### config.mk
export PLATFORM = asap7
export DESIGN_NAME = ysyx_22040125_wb_arbiter_flat
export DESIGN_NICKNAME = d
export VERILOG_FILES = /design/src/rtl/ysyx_22040125_wb_arbiter_if.sv /design/src/rtl/ysyx_22040125_wb_arbiter.sv /design/src/flat_wrapper.sv
export SDC_FILE = /design/constraint.sdc
export NUM_CORES = 1
export LEC_CHECK = 0
export BUFFER_PORTS_ARGS = -buffer_cell BUFx2_ASAP7_75t_R
export CAP_MARGIN = 20
export CORE_ASPECT_RATIO = 2
export CORE_MARGIN = 1.5
export CORE_UTILIZATION = 50
export CORNER = TC
export DETAILED_ROUTE_END_ITERATION = 10
export PLACE_DENSITY = 0.84
export SETUP_SLACK_MARGIN = 20.0
export SYNTH_ARGS = -nofsm -noshare
export SYNTH_HDL_FRONTEND = slang
export SYNTH_SLANG_ARGS = --single-unit
### constraint.sdc
# times in ps, capacitances in fF
create_clock -name clk -period 340 [get_ports clk]
set_input_delay 51 -clock clk [delete_from_list [all_inputs] [get_ports clk]]
set_output_delay 51 -clock clk [all_outputs]
set_load 2 [all_outputs]
### src/rtl/ysyx_22040125_wb_arbiter_if.sv
// Bus between the execution-side write requesters, the write-back arbiter and the
// register-file write port, including the decode forwarding probe.
interface ysyx_22040125_wb_arbiter_if #(
    parameter int N_REQ = 3
);
    logic               hold;
    logic [N_REQ-1:0]   req_valid;
    logic [5*N_REQ-1:0] req_rd;
    logic [64*N_REQ-1:0] req_data;
    logic [N_REQ-1:0]   req_ready;
    logic               reg_wen;
    logic [4:0]         reg_waddr;
    logic [63:0]        reg_wdata;
    logic [4:0]         fwd_addr_rs1;
    logic [4:0]         fwd_addr_rs2;
    logic               fwd_hit_rs1;
    logic               fwd_hit_rs2;
    logic [63:0]        fwd_data;

    modport slave (
        input  hold, req_valid, req_rd, req_data, fwd_addr_rs1, fwd_addr_rs2,
        output req_ready, reg_wen, reg_waddr, reg_wdata, fwd_hit_rs1, fwd_hit_rs2, fwd_data
    );

    modport master (
        output hold, req_valid, req_rd, req_data, fwd_addr_rs1, fwd_addr_rs2,
        input  req_ready, reg_wen, reg_waddr, reg_wdata, fwd_hit_rs1, fwd_hit_rs2, fwd_data
    );
endinterface

### src/rtl/ysyx_22040125_wb_arbiter.sv
// Write-back arbiter: grants one register-write requester per cycle and drives the
// register-file write port from a registered stage. WB_ARB_ROUND_ROBIN_EN selects rotating priority.
module ysyx_22040125_wb_arbiter #(
    parameter int N_REQ = 3
) (
    input  logic                      clk,
    input  logic                      rst,
    ysyx_22040125_wb_arbiter_if.slave bus
);
    localparam int IDX_W  = $clog2(N_REQ);
    localparam int RD_W   = 5;
    localparam int DATA_W = 64;

    logic [IDX_W-1:0]  w_base;
    logic              w_pick_vld;
    logic [IDX_W-1:0]  w_pick_idx;
    logic              w_grant_en;
    logic [N_REQ-1:0]  w_ready;
    logic [RD_W-1:0]   w_sel_rd;
    logic [DATA_W-1:0] w_sel_data;
    logic              r_wen;
    logic [RD_W-1:0]   r_waddr;
    logic [DATA_W-1:0] r_wdata;

    function automatic logic [IDX_W-1:0] wrap_idx(input logic [IDX_W-1:0] base, input int ofs);
        int sum;
        sum = int'(base) + ofs;
        if (sum >= N_REQ) begin
            sum = sum - N_REQ;
        end else begin
            sum = sum;
        end
        return IDX_W'(sum);
    endfunction

`ifdef WB_ARB_ROUND_ROBIN_EN
    logic [IDX_W-1:0] r_ptr;

    // Pointer moves just past the grantee so it becomes lowest priority next time
    always_ff @(posedge clk) begin
        if (rst) begin
            r_ptr <= '0;
        end else if (w_grant_en) begin
            r_ptr <= wrap_idx(w_pick_idx, 32'sd1);
        end else begin
            r_ptr <= r_ptr;
        end
    end

    assign w_base = r_ptr;
`else
    assign w_base = '0;
`endif

    // First valid requester in search order starting at the priority base
    always_comb begin
        w_pick_vld = 1'b0;
        w_pick_idx = '0;
        for (int k = 0; k < N_REQ; k++) begin
            if (!w_pick_vld && bus.req_valid[wrap_idx(w_base, k)]) begin
                w_pick_vld = 1'b1;
                w_pick_idx = wrap_idx(w_base, k);
            end else begin
                w_pick_idx = w_pick_idx;
            end
        end
    end

    // Grant ignores everything the requesters drive except valid, so no loop forms
    assign w_grant_en = w_pick_vld & ~bus.hold & ~rst;

    // One-hot ready vector for the chosen requester
    always_comb begin
        w_ready = '0;
        if (w_grant_en) begin
            w_ready[w_pick_idx] = 1'b1;
        end else begin
            w_ready = '0;
        end
    end

    assign w_sel_rd   = bus.req_rd[RD_W*int'(w_pick_idx) +: RD_W];
    assign w_sel_data = bus.req_data[DATA_W*int'(w_pick_idx) +: DATA_W];

    // Output stage: x0 writes are consumed without enabling the port; address/data otherwise hold
    always_ff @(posedge clk) begin
        if (rst) begin
            r_wen   <= 1'b0;
            r_waddr <= '0;
            r_wdata <= '0;
        end else if (w_grant_en) begin
            r_wen <= (w_sel_rd != 5'd0);
            if (w_sel_rd != 5'd0) begin
                r_waddr <= w_sel_rd;
                r_wdata <= w_sel_data;
            end
        end else begin
            r_wen <= 1'b0;
        end
    end

    assign bus.req_ready   = w_ready;
    assign bus.reg_wen     = r_wen;
    assign bus.reg_waddr   = r_waddr;
    assign bus.reg_wdata   = r_wdata;
    assign bus.fwd_data    = r_wdata;
    assign bus.fwd_hit_rs1 = r_wen & (r_waddr == bus.fwd_addr_rs1) & (bus.fwd_addr_rs1 != 5'd0);
    assign bus.fwd_hit_rs2 = r_wen & (r_waddr == bus.fwd_addr_rs2) & (bus.fwd_addr_rs2 != 5'd0);
endmodule
### src/flat_wrapper.sv
// flat-port wrapper written by rule: the top's interface ports become plain ports
module ysyx_22040125_wb_arbiter_flat 
#(
    parameter int N_REQ = 3
)
  (clk, rst, bus_hold, bus_req_valid, bus_req_rd, bus_req_data, bus_fwd_addr_rs1, bus_fwd_addr_rs2, bus_req_ready, bus_reg_wen, bus_reg_waddr, bus_reg_wdata, bus_fwd_hit_rs1, bus_fwd_hit_rs2, bus_fwd_data);
  ysyx_22040125_wb_arbiter_if #(.N_REQ(N_REQ)) bus_i ();
  input  logic clk;
  input  logic rst;
  input wire logic [$bits(bus_i.hold)-1:0] bus_hold;
  input wire logic [$bits(bus_i.req_valid)-1:0] bus_req_valid;
  input wire logic [$bits(bus_i.req_rd)-1:0] bus_req_rd;
  input wire logic [$bits(bus_i.req_data)-1:0] bus_req_data;
  input wire logic [$bits(bus_i.fwd_addr_rs1)-1:0] bus_fwd_addr_rs1;
  input wire logic [$bits(bus_i.fwd_addr_rs2)-1:0] bus_fwd_addr_rs2;
  output wire logic [$bits(bus_i.req_ready)-1:0] bus_req_ready;
  output wire logic [$bits(bus_i.reg_wen)-1:0] bus_reg_wen;
  output wire logic [$bits(bus_i.reg_waddr)-1:0] bus_reg_waddr;
  output wire logic [$bits(bus_i.reg_wdata)-1:0] bus_reg_wdata;
  output wire logic [$bits(bus_i.fwd_hit_rs1)-1:0] bus_fwd_hit_rs1;
  output wire logic [$bits(bus_i.fwd_hit_rs2)-1:0] bus_fwd_hit_rs2;
  output wire logic [$bits(bus_i.fwd_data)-1:0] bus_fwd_data;
  assign bus_i.hold = bus_hold;
  assign bus_i.req_valid = bus_req_valid;
  assign bus_i.req_rd = bus_req_rd;
  assign bus_i.req_data = bus_req_data;
  assign bus_i.fwd_addr_rs1 = bus_fwd_addr_rs1;
  assign bus_i.fwd_addr_rs2 = bus_fwd_addr_rs2;
  assign bus_req_ready = bus_i.req_ready;
  assign bus_reg_wen = bus_i.reg_wen;
  assign bus_reg_waddr = bus_i.reg_waddr;
  assign bus_reg_wdata = bus_i.reg_wdata;
  assign bus_fwd_hit_rs1 = bus_i.fwd_hit_rs1;
  assign bus_fwd_hit_rs2 = bus_i.fwd_hit_rs2;
  assign bus_fwd_data = bus_i.fwd_data;
  ysyx_22040125_wb_arbiter #(.N_REQ(N_REQ)) u_core (.clk(clk), .rst(rst), .bus(bus_i));
endmodule
-- Word-level counts from Yosys, hierarchy flattened
Cells that the tools add are included.
- output and inout port bits: 139
- word-level logic and storage cells: 37
- bits in registers: 70
- input bits: 223
- muxes and demuxes: 8
- multiply operators: 1
- shift-type cells: 2
- reduce and logical (&&, ||, !) cells: 10
- $lt $le $gt $ge: 2
- eq/ne operators: 2
- bitwise logic cells: 9
- operators with widths (operator ; number):
    192-bit by 9-bit variable part select with 64-bit output ; 1
    15-bit by 32-bit variable part select with 5-bit output ; 1
    5-bit nonzero test ; 3
    5-bit == test ; 2
    1-bit AND ; 6
    3-bit by 2-bit multiplier with 5-bit output, first input constant ; 1
    1-bit 2-to-1 mux ; 5
    1-bit logical AND ; 3
    2-bit by 3-bit < comparator with 1-bit output, second input constant ; 1
    3-bit 2-to-1 mux ; 1
    1-bit NOT ; 3
    1-bit demux with 2-bit select ; 1
    2-bit by 1-bit >= comparator with 1-bit output, second input constant ; 1
    1-bit logical NOT ; 2
    2-bit 2-to-1 mux ; 1
    2-bit AND reduction ; 1
    2-bit OR reduction ; 1

-- Depth between registers and ports, before layout
Gate-level depths: netlist of the first run.
- depth in word-level cells: 12
- depth in mapped cells: 9
- gate-level depth less buffers: 6

-- Least setup slack after synthesis of the first run
No wires, ideal clock.
- path type: input-to-reg
- start: input bus_req_valid[0]
- end: register u_core.r_wdata[14], in the netlist u_core.bus.fwd_data[14]
- arrival time: 263.9 ps
- cell stages on the path: 9
- slack: 56.8 ps
- path buffers: 4
- data required time: 320.7 ps
- library setup time: 19.3 ps
- cell sequence: BUFx6f INVx4 BUFx12f AO32x1 AOI221x1 BUFx6f BUFx12f AND4x1 AO211x2
- word-level cells in the longest chain between the ends: 11
- elaborated cells on any way between the ends: 16
- classes of those cells: 1 x mul; 2 x shift; 5 x mux; 2 x bitwise; 6 x reduce/logical
- RTL lines (what ; line ; RTL):
    start: declaration ; flat_wrapper.sv:11 ; input wire logic [$bits(bus_i.req_valid)-1:0] bus_req_valid;
    1-bit 2-to-1 mux * ; ysyx_22040125_wb_arbiter.sv:60 ; if (!w_pick_vld && bus.req_valid[wrap_idx(w_base, k)]) begin
    1-bit logical NOT ; ysyx_22040125_wb_arbiter.sv:60 ;
    1-bit logical AND ; ysyx_22040125_wb_arbiter.sv:60 ;
    1-bit 2-to-1 mux ; ysyx_22040125_wb_arbiter.sv:60 ;
    1-bit logical NOT ; ysyx_22040125_wb_arbiter.sv:60 ;
    1-bit logical AND ; ysyx_22040125_wb_arbiter.sv:60 ;
    2-bit 2-to-1 mux ; ysyx_22040125_wb_arbiter.sv:60 ;
    3-bit by 2-bit multiplier with 5-bit output ; ysyx_22040125_wb_arbiter.sv:82 ; assign w_sel_rd = bus.req_rd[RD_W*int'(w_pick_idx) +: RD_W];
    15-bit by 32-bit variable part select with 5-bit output ; ysyx_22040125_wb_arbiter.sv:82 ;
    5-bit nonzero test ; ysyx_22040125_wb_arbiter.sv:93 ; if (w_sel_rd != 5'd0) begin
    2-bit AND reduction (no line) ; n/a ;
    end signal: assignment ; ysyx_22040125_wb_arbiter.sv:95 ; r_wdata <= w_sel_data;
    end: declaration ; ysyx_22040125_wb_arbiter.sv:23 ; logic [DATA_W-1:0] r_wdata;
Every way passes the cells marked *; elsewhere a longest branch is shown, timed or not.
A chain may end at the register's enable or synchronous reset.

-- Worst setup path after layout of the first run
- start: register u_core.r_waddr[2], in the netlist u_core.bus.reg_waddr[2]
- end: output bus_fwd_hit_rs2
- word-level cells in the longest chain between the ends: 3
- RTL lines (what ; line ; RTL):
    start: declaration ; ysyx_22040125_wb_arbiter.sv:22 ; logic [RD_W-1:0] r_waddr;
    start signal: assignment ; ysyx_22040125_wb_arbiter.sv:94 ; r_waddr <= w_sel_rd;
    5-bit == test ; ysyx_22040125_wb_arbiter.sv:108 ; assign bus.fwd_hit_rs2 = r_wen & (r_waddr == bus.fwd_addr_rs2) & (bus.fwd_addr_rs2 != 5'd0);
    1-bit AND (2 in a row) ; ysyx_22040125_wb_arbiter.sv:108 ;
    end: declaration ; flat_wrapper.sv:21 ; output wire logic [$bits(bus_i.fwd_hit_rs2)-1:0] bus_fwd_hit_rs2;
No other way between the ends.

==> summary.md, run 1 <==
| Metric | Value |
|---|---|
| Outcome | completed |
| Required time worst endpoint | 289 ps |
| Initial Utilization | 0.508 |
| HPWL after detailed placement | 2410 µm |
| CP endpoint kind | output port |
| Seq cells post-synth | 70 |
| Die height | between 20 and 25 µm |
| Adder-Cell Fraction of Synth Area | 0 |
| Slowest CP cell | DFFHQNx2 |
| CTS Buf Count | 9 |
| Pwr dens | 6370 mW/mm² |
| Slowest stage delay, CP | 70 ps |
| RSZ-0062 raised after global routing | true |
| Critical path class | reg2out |
| Post-synthesis xor/xnor area fraction | 0.0125 |
| Dpl cells | 1286 |
| Cell row count | 74 |
| I/O Pins | ~360 |
| Root Driver | BUFx4 |
| Post-DR vias/cell | 6.85 |
| ANT cells | 0 |
| DR vias | 8950 |
| Pins Over Slew Limit | 0 |
| Total die area | 305 µm² |
| Vias in the first global route | 8723 |
| Drt wl/cell | 2.29 µm |
| CP Buf/Inv Count | 2 |
| Worst-path maximum fanout | 4 |
| Netlist Area Pre-Place | around 100 µm² |
| Hold Buf Count CTS | 0 |
| Area delta synth->final | 21.7% |
| Most common flop cell mapped by yosys | DFFHQNx1 |
| CTS clk-pin slew, worst paths | 23 ps |
| Rel. slew slack | 0.564 |
| Max IR drop VDD | 3.23 mV |
| First-pass GRT wire length | 4510 µm |
| Die width | 13.1 µm |
| MaxCap Viol Count | 0 |
| Clock Skew | 0 ps |
| Ys Warns | 1 |
| Fin crit period | 321 ps |
| Buffers on Ports | 361 |
| Slew @ Worst Pin | 140 ps |
| Static Leak | 112 nW |
| Asr flop ratio synth | 0 |
| Final cell count without fillers | 1307 |
| Clock latency on the worst-skew pair | 64 ps |
| Post-Syn Nets | roughly 1100 |
| Compound-gate portion of the synthesized area | 0.286 |
| FMAX | 3120 MHz |
| GP Congestion | between 0.5 and 0.6 |
| Register area share after synthesis | 0.199 |
| Pre-Repair DR Iteration Count | 4 |
| Placeable core region | 202 µm² |
| Clk sinks | 70 |
| Largest net degree at the start of global routing | 66 |
| Simple logic cell fraction of the synthesized area | 0.327 |
| Syn avg cell area | between 0.1 and 0.15 µm² |
| Hold Path Class | in2reg |
| TNS Setup | 0 ps |
| Period utilization | 0.943 |
| CTS tree | done |
| Number of H-tree levels | 3 |
| Nets | 1377 |
| Final wirelength | 2990 µm |
| Drt initial violations | 115 |
| Routed Antenna Nets | 0 |
| Worst EP arrival | 270 ps |
| CP Launch Type | flop |
| Final hold vios | 0 |
| Gr usage total | 0.114 |
| Critical path's top delay family | flip-flops |
| CP Cell Sequence | XNOR2x2, OR5x1, AO21x1, INVx1, BUFx3 |
| Total global routing overflow | 0 |
| Post-route DRC | 0 |
| Mapped Cells | 901 |
| Share of cells above drive strength 1 | 0.542 |
| Setup violators final | 0 |
| Library cells used by synthesis | 34 |
| Largest family of logic cells by synthesized area | simple AND/OR/NAND/NOR gates |
| Max clock buf depth | 2 |
state kept, by name, indices dropped and copies added (netlist names):
name,count
u_core.bus.fwd_data,64
u_core.bus.reg_waddr,5
u_core.bus.reg_wen,1
path summary, 6_finish.rpt:
kind	start	end	slack [ps]	depth (start not counted)
max reg2reg	u_core.bus.reg_waddr[2]$_SDFFE_PP0P_	u_core.bus.reg_waddr[2]$_SDFFE_PP0P_	168	3
min reg2reg	u_core.bus.reg_waddr[4]$_SDFFE_PP0P_	u_core.bus.reg_waddr[4]$_SDFFE_PP0P_	88	2
max	u_core.bus.reg_waddr[2]$_SDFFE_PP0P_	bus_fwd_hit_rs2	19	5
min	bus_req_rd[2]	u_core.bus.reg_waddr[2]$_SDFFE_PP0P_	42	5
layout by cell type, fill, tap and decap left out, types with 4 or more instances in the layout:
cell      count
AO211x2      63
BUFx6f       16
OR3x1         9
BUFx4         9
OR4x1         6
INVx1        84
AOI21x1       5
AND3x1       74
XNOR2x2       8
AND2x2      132
NOR2x1       67
BUFx3        19
BUFx2       360
NAND2x1       4
AND4x1       70
AO21x1      132
DFFHQNx1     67
report_power, final:
group	internal, mW	leakage (nW)	total, mW	switching, mW
Combinational	0.166	94.1	0.329	0.163
Sequential	0.274	15.9	0.291	0.0172
Clock	0.0854	2.11	0.174	0.0882
Total	0.526	112	0.794	0.268
worst reg2reg max path: stages, from the launching register on:
cell	delay (ps)
DFFHQNx2	73
BUFx3	31
OR5x1	41
NAND2x1	16
layer usage:
layer | track usage | wire [µm]
M7 | 0 | 0
M6 | 0 | 0
M5 | 0.0625 | 255
M4 | 0.0428 | 300
M3 | 0.232 | 1430
M2 | 0.218 | 998
per-stage QoR:
stage / setup WS (ps) / total power [mW] / hold WS, ps / utilization / instance area [µm²]
global placement: 10.5 / 0.626 / 87.2 / 0.607 / 122
floorplan: 56.8 / 0.551 / 84.7 / - / 102
CTS: 16.5 / 0.797 / 38.8 / 0.618 / 125
global route: 8.50 / 0.819 / 39.2 / 0.618 / 125
detailed placement: 7.53 / 0.629 / 87.7 / 0.607 / 122
finish: 19.4 / 0.794 / 42.0 / 0.618 / 125
cell families after synthesis:
logic type,count (synthesis)
AO/OA/AOI/OAI,217
XOR/XNOR,8
buffers and inverters,238
flip-flops,70
AND/OR/NAND/NOR,368
Yosys cell counts, types with 3 or more instances:
library cell,n,area [µm²]
AND4x1,70,7.14
AO221x1,3,0.437
NOR2x1,67,5.86
AO211x2,63,14.7
NAND2x1,4,0.350
AND2x2,132,11.5
DFFHQNx1,70,20.4
INVx1,84,3.67
BUFx6f,7,1.02
OR4x1,6,0.612
XNOR2x2,8,1.28
OR3x1,9,0.787
AO21x1,132,11.5
BUFx3,8,0.700
AOI21x1,5,0.583
BUFx2,123,8.97
AND3x1,74,6.47
OR5x1,3,0.350
BUFx12f,12,3.15
AO32x1,3,0.350
layout make-up:
cell class | instances | area [µm²]
fillers | 1086 | 77.1
multi-input cells | 593 | 64.1
flip-flops and latches | 70 | 20.5
repair buffers | 393 | 30.1
well taps | 148 | 4.32
clock buffers | 14 | 1.59
clock inverters | 2 | 0.146
inverters | 87 | 3.97
repair_timing:
item                       CTS  global route
gates cloned                 0             0
pin swaps                    6             2
setup endpoints to repair    2             2
resized for setup            5             0
setup buffers                5             0
Note: power is estimated with default switching activity, not from simulation.
==> run 2, diff against run 1 <==
--- a/config.mk
+++ b/config.mk
@@ -9,10 +9,11 @@
 export CAP_MARGIN = 20
 export CORE_ASPECT_RATIO = 2
 export CORE_MARGIN = 1.5
-export CORE_UTILIZATION = 50
+export CORE_UTILIZATION = 51
 export CORNER = TC
 export DETAILED_ROUTE_END_ITERATION = 10
-export PLACE_DENSITY = 0.84
+export PLACE_DENSITY = 0.85
+export REMOVE_ABC_BUFFERS = 1
 export SETUP_SLACK_MARGIN = 20.0
 export SYNTH_ARGS = -nofsm -noshare
 export SYNTH_HDL_FRONTEND = slang
==> constraint.sdc (replaced) <==
# times in ps, capacitances in fF
create_clock -name clk -period 392 [get_ports clk]
set_input_delay 58.8 -clock clk [delete_from_list [all_inputs] [get_ports clk]]
set_output_delay 58.8 -clock clk [all_outputs]
set_load 2 [all_outputs]
==> run 2 against run 1 <==
- clock power decreased by 17%
- combinational power decreased by 16%
- critical endpoint is now bus_fwd_hit_rs1
- setup slack better by 21 ps
- non-clock buffer count is 12 lower
- first-iteration DRC count grew 29%
- sequential share of layout area increased by 0.20 points
==> summary.md, run 2 (synthesis gave the netlist of run 1 again) <==
| Metric | Value |
|---|---|
| Nets | 1365 (was 1377) |
| Final hold vios | 0 (unchanged) |
| Worst hold margin | 49.6 ps (was 42.0 ps) |
| Fin util | 0.624 (was 0.618) |
| Outcome | completed (unchanged) |
| Clk sinks | 70 (unchanged) |
| Static Leak | 109 nW (was 112 nW) |
| Commonest non-fill, non-tap cell in the layout | BUFx2 (unchanged) |
| Die width | 13.0 µm (was 13.1 µm) |
| Worst-path maximum fanout | 6 (was 4) |
| Max clock buf depth | 2 (unchanged) |
| Pre-Repair DR Iteration Count | 4 (unchanged) |
| Initial Utilization | 0.520 (was 0.508) |
| First-pass GRT wire length | 4460 µm (was 4510 µm) |
| Root Driver | BUFx4 (unchanged) |
| CP Buf/Inv Count | 2 (unchanged) |
| Max reg flops | 64 (unchanged) |
| Share of cells above drive strength 1 | 0.534 (was 0.542) |
| Rel. slew slack | 0.511 (was 0.564) |
| Hold Path Depth | 3 (was 5) |
| Placeable core region | 197 µm² (was 202 µm²) |
| FF-to-FF End | u_core.bus.reg_waddr[1]$_SDFFE_PP0P_ (was u_core.bus.reg_waddr[2]$_SDFFE_PP0P_) |
| Gr usage total | 0.116 (was 0.114) |
| MaxCap Viol Count | 0 (unchanged) |
| Total die area | 300 µm² (was 305 µm²) |
| HPWL after detailed placement | 2350 µm (was 2410 µm) |
| Slew @ Worst Pin | 156 ps (was 140 ps) |
| Drt wl/cell | 2.29 µm (about the same) |
| Min-delay src | bus_req_rd[4] (was bus_req_rd[2]) |
| Post-CTS setup repair buffer count | 0 (was 5) |
| RSZ-0062 raised after global routing | false (was true) |
| CTS clk-pin slew, worst paths | 23 ps (about the same) |
| Post-route DRC | 0 (unchanged) |
| Clock latency on the worst-skew pair | 63 ps (was 64 ps) |
| Pre-CTS WS | 38.1 ps (was 7.53 ps) |
| Post-DR vias/cell | 6.93 (was 6.85) |
| Most frequent cells in the layout | BUFx2 (360), AO21x1 (132), AND2x2 (132), INVx1 (84), AND3x1 (74) (unchanged) |
| Slowest CP cell | DFFHQNx1 (was DFFHQNx2) |
| Worst-case reg-to-reg path depth | 3 (unchanged) |
| Setup violators final | 0 (unchanged) |
| I/O Pins | 362 (unchanged) |
| Drt initial violations | 148 (was 115) |
| Required time worst endpoint | 333 ps (was 289 ps) |
| Number of H-tree levels | 3 (unchanged) |
| Slowest stage delay, CP | 81 ps (was 70 ps) |
| Final Instance Area | 123 µm² (was 125 µm²) |
| R2R setup slack | 237 ps (was 168 ps) |
| Final WS setup | 40.1 ps (was 19.4 ps) |
| FMAX | 2840 MHz |
| Critical path's top delay family | flip-flops (unchanged) |
| Post-Place Cell Area | 121 µm² (was 122 µm²) |
| Cell row count | 73 (was 74) |
| Clock Skew | 0 ps (unchanged) |
| Die height | 23.0 µm (was 23.2 µm) |
| Buffers on Ports | 361 (unchanged) |
| Area delta synth->final | 20.0% (was 21.7%) |
| DR vias | 8962 (was 8950) |
| ANT cells | 0 (unchanged) |
| Largest net degree at the start of global routing | 66 (unchanged) |
| CP Launch Type | flop (unchanged) |
| Worst r2r src | u_core.bus.reg_waddr[1]$_SDFFE_PP0P_ (was u_core.bus.reg_waddr[2]$_SDFFE_PP0P_) |
| Hold Path Class | in2reg (unchanged) |
| Period utilization | 0.898 |
| CTS Buf Count | 9 (unchanged) |
| Critical path class | reg2out (unchanged) |
| CTS resizes | 0 (was 5) |
| GP Congestion | 0.558 (was 0.555) |
| Routed Antenna Nets | 0 (unchanged) |
| Vias in the first global route | 8823 (was 8723) |
| CP endpoint kind | output port (unchanged) |
| CP Cell Sequence | XNOR2x2, OR5x1, AO21x1, INVx1, BUFx2 (was XNOR2x2, OR5x1, AO21x1, INVx1, BUFx3) |
| Final wirelength | 2960 µm (was 2990 µm) |
| Pins Over Slew Limit | 0 (unchanged) |
| Hold Buf Count CTS | 0 (unchanged) |
| Max IR drop VDD | 2.93 mV (was 3.23 mV) |
| Worst Hold Endpoint | u_core.bus.reg_waddr[4]$_SDFFE_PP0P_ (was u_core.bus.reg_waddr[2]$_SDFFE_PP0P_) |
| Fin crit period | 352 ps |
| Pwr dens | 5500 mW/mm² (was 6370 mW/mm²) |
| Total global routing overflow | 0 (unchanged) |
| CTS tree | done (unchanged) |
| Worst EP arrival | 293 ps (was 270 ps) |
==> run 2: how the worst max path moves through the flow <==
stage	slack [ps]	cells after the start	to	startpoint
2_1_floorplan	-169	6	u_core.bus.fwd_data[0]$_SDFFE_PP0P_	bus_req_valid[0]
3_3_place_gp	40	7	u_core.bus.fwd_data[55]$_SDFFE_PP0P_	bus_req_valid[1]
3_5_place_dp	38	7	u_core.bus.fwd_data[1]$_SDFFE_PP0P_	bus_req_valid[1]
4_1_cts	33	5	bus_fwd_hit_rs2	u_core.bus.reg_waddr[0]$_SDFFE_PP0P_
5_1_grt	24	5	bus_fwd_hit_rs2	u_core.bus.reg_waddr[0]$_SDFFE_PP0P_
6_report	40	5	bus_fwd_hit_rs1	u_core.bus.reg_waddr[1]$_SDFFE_PP0P_
==> run 2: area by class of cell <==
class                   count  area, µm²
fillers                  1075       74.0
multi-input cells         593       64.1
repair buffers            381       28.5
flip-flops and latches     70       20.4
inverters                  87       3.97
clock inverters             2      0.146
well taps                 146       4.26
clock buffers              14       1.50
==> run 2: power breakdown <==
group / total, mW / switching (mW) / leakage, nW / internal, mW
registers: 0.254 / 0.0161 / 15.8 / 0.238
logic: 0.278 / 0.139 / 91.2 / 0.139
clock network: 0.144 / 0.0778 / 1.91 / 0.0664
==> run 2: per-stage QoR <==
| step | total power, mW | cells | TNS, ps |
|---|---|---|---|
| global route | 0.698 | 1293 | 0 |
| CTS | 0.680 | 1293 | 0 |
| detailed placement | 0.541 | 1277 | 0 |
| floorplan | 0.424 | 750 | -11439 |
| global placement | 0.539 | 1277 | 0 |
| finish | 0.676 | 1293 | 0 |
==> run 2: metal layers <==
layer | up-vias | track usage | wire length [µm]
M6 | 0 | 0 | 0
M3 | 687 | 0.243 | 1430
M2 | 4531 | 0.211 | 908
M4 | 237 | 0.0431 | 334
M1 | 3505 | - | -
M5 | 2 | 0.0696 | 289
M7 | - | 0 | 0
==> run 2: tightest hold or removal path, cell delays in order <==
cell and delay, ps:
BUFx2 17, AO221x1 31, AO32x1 22
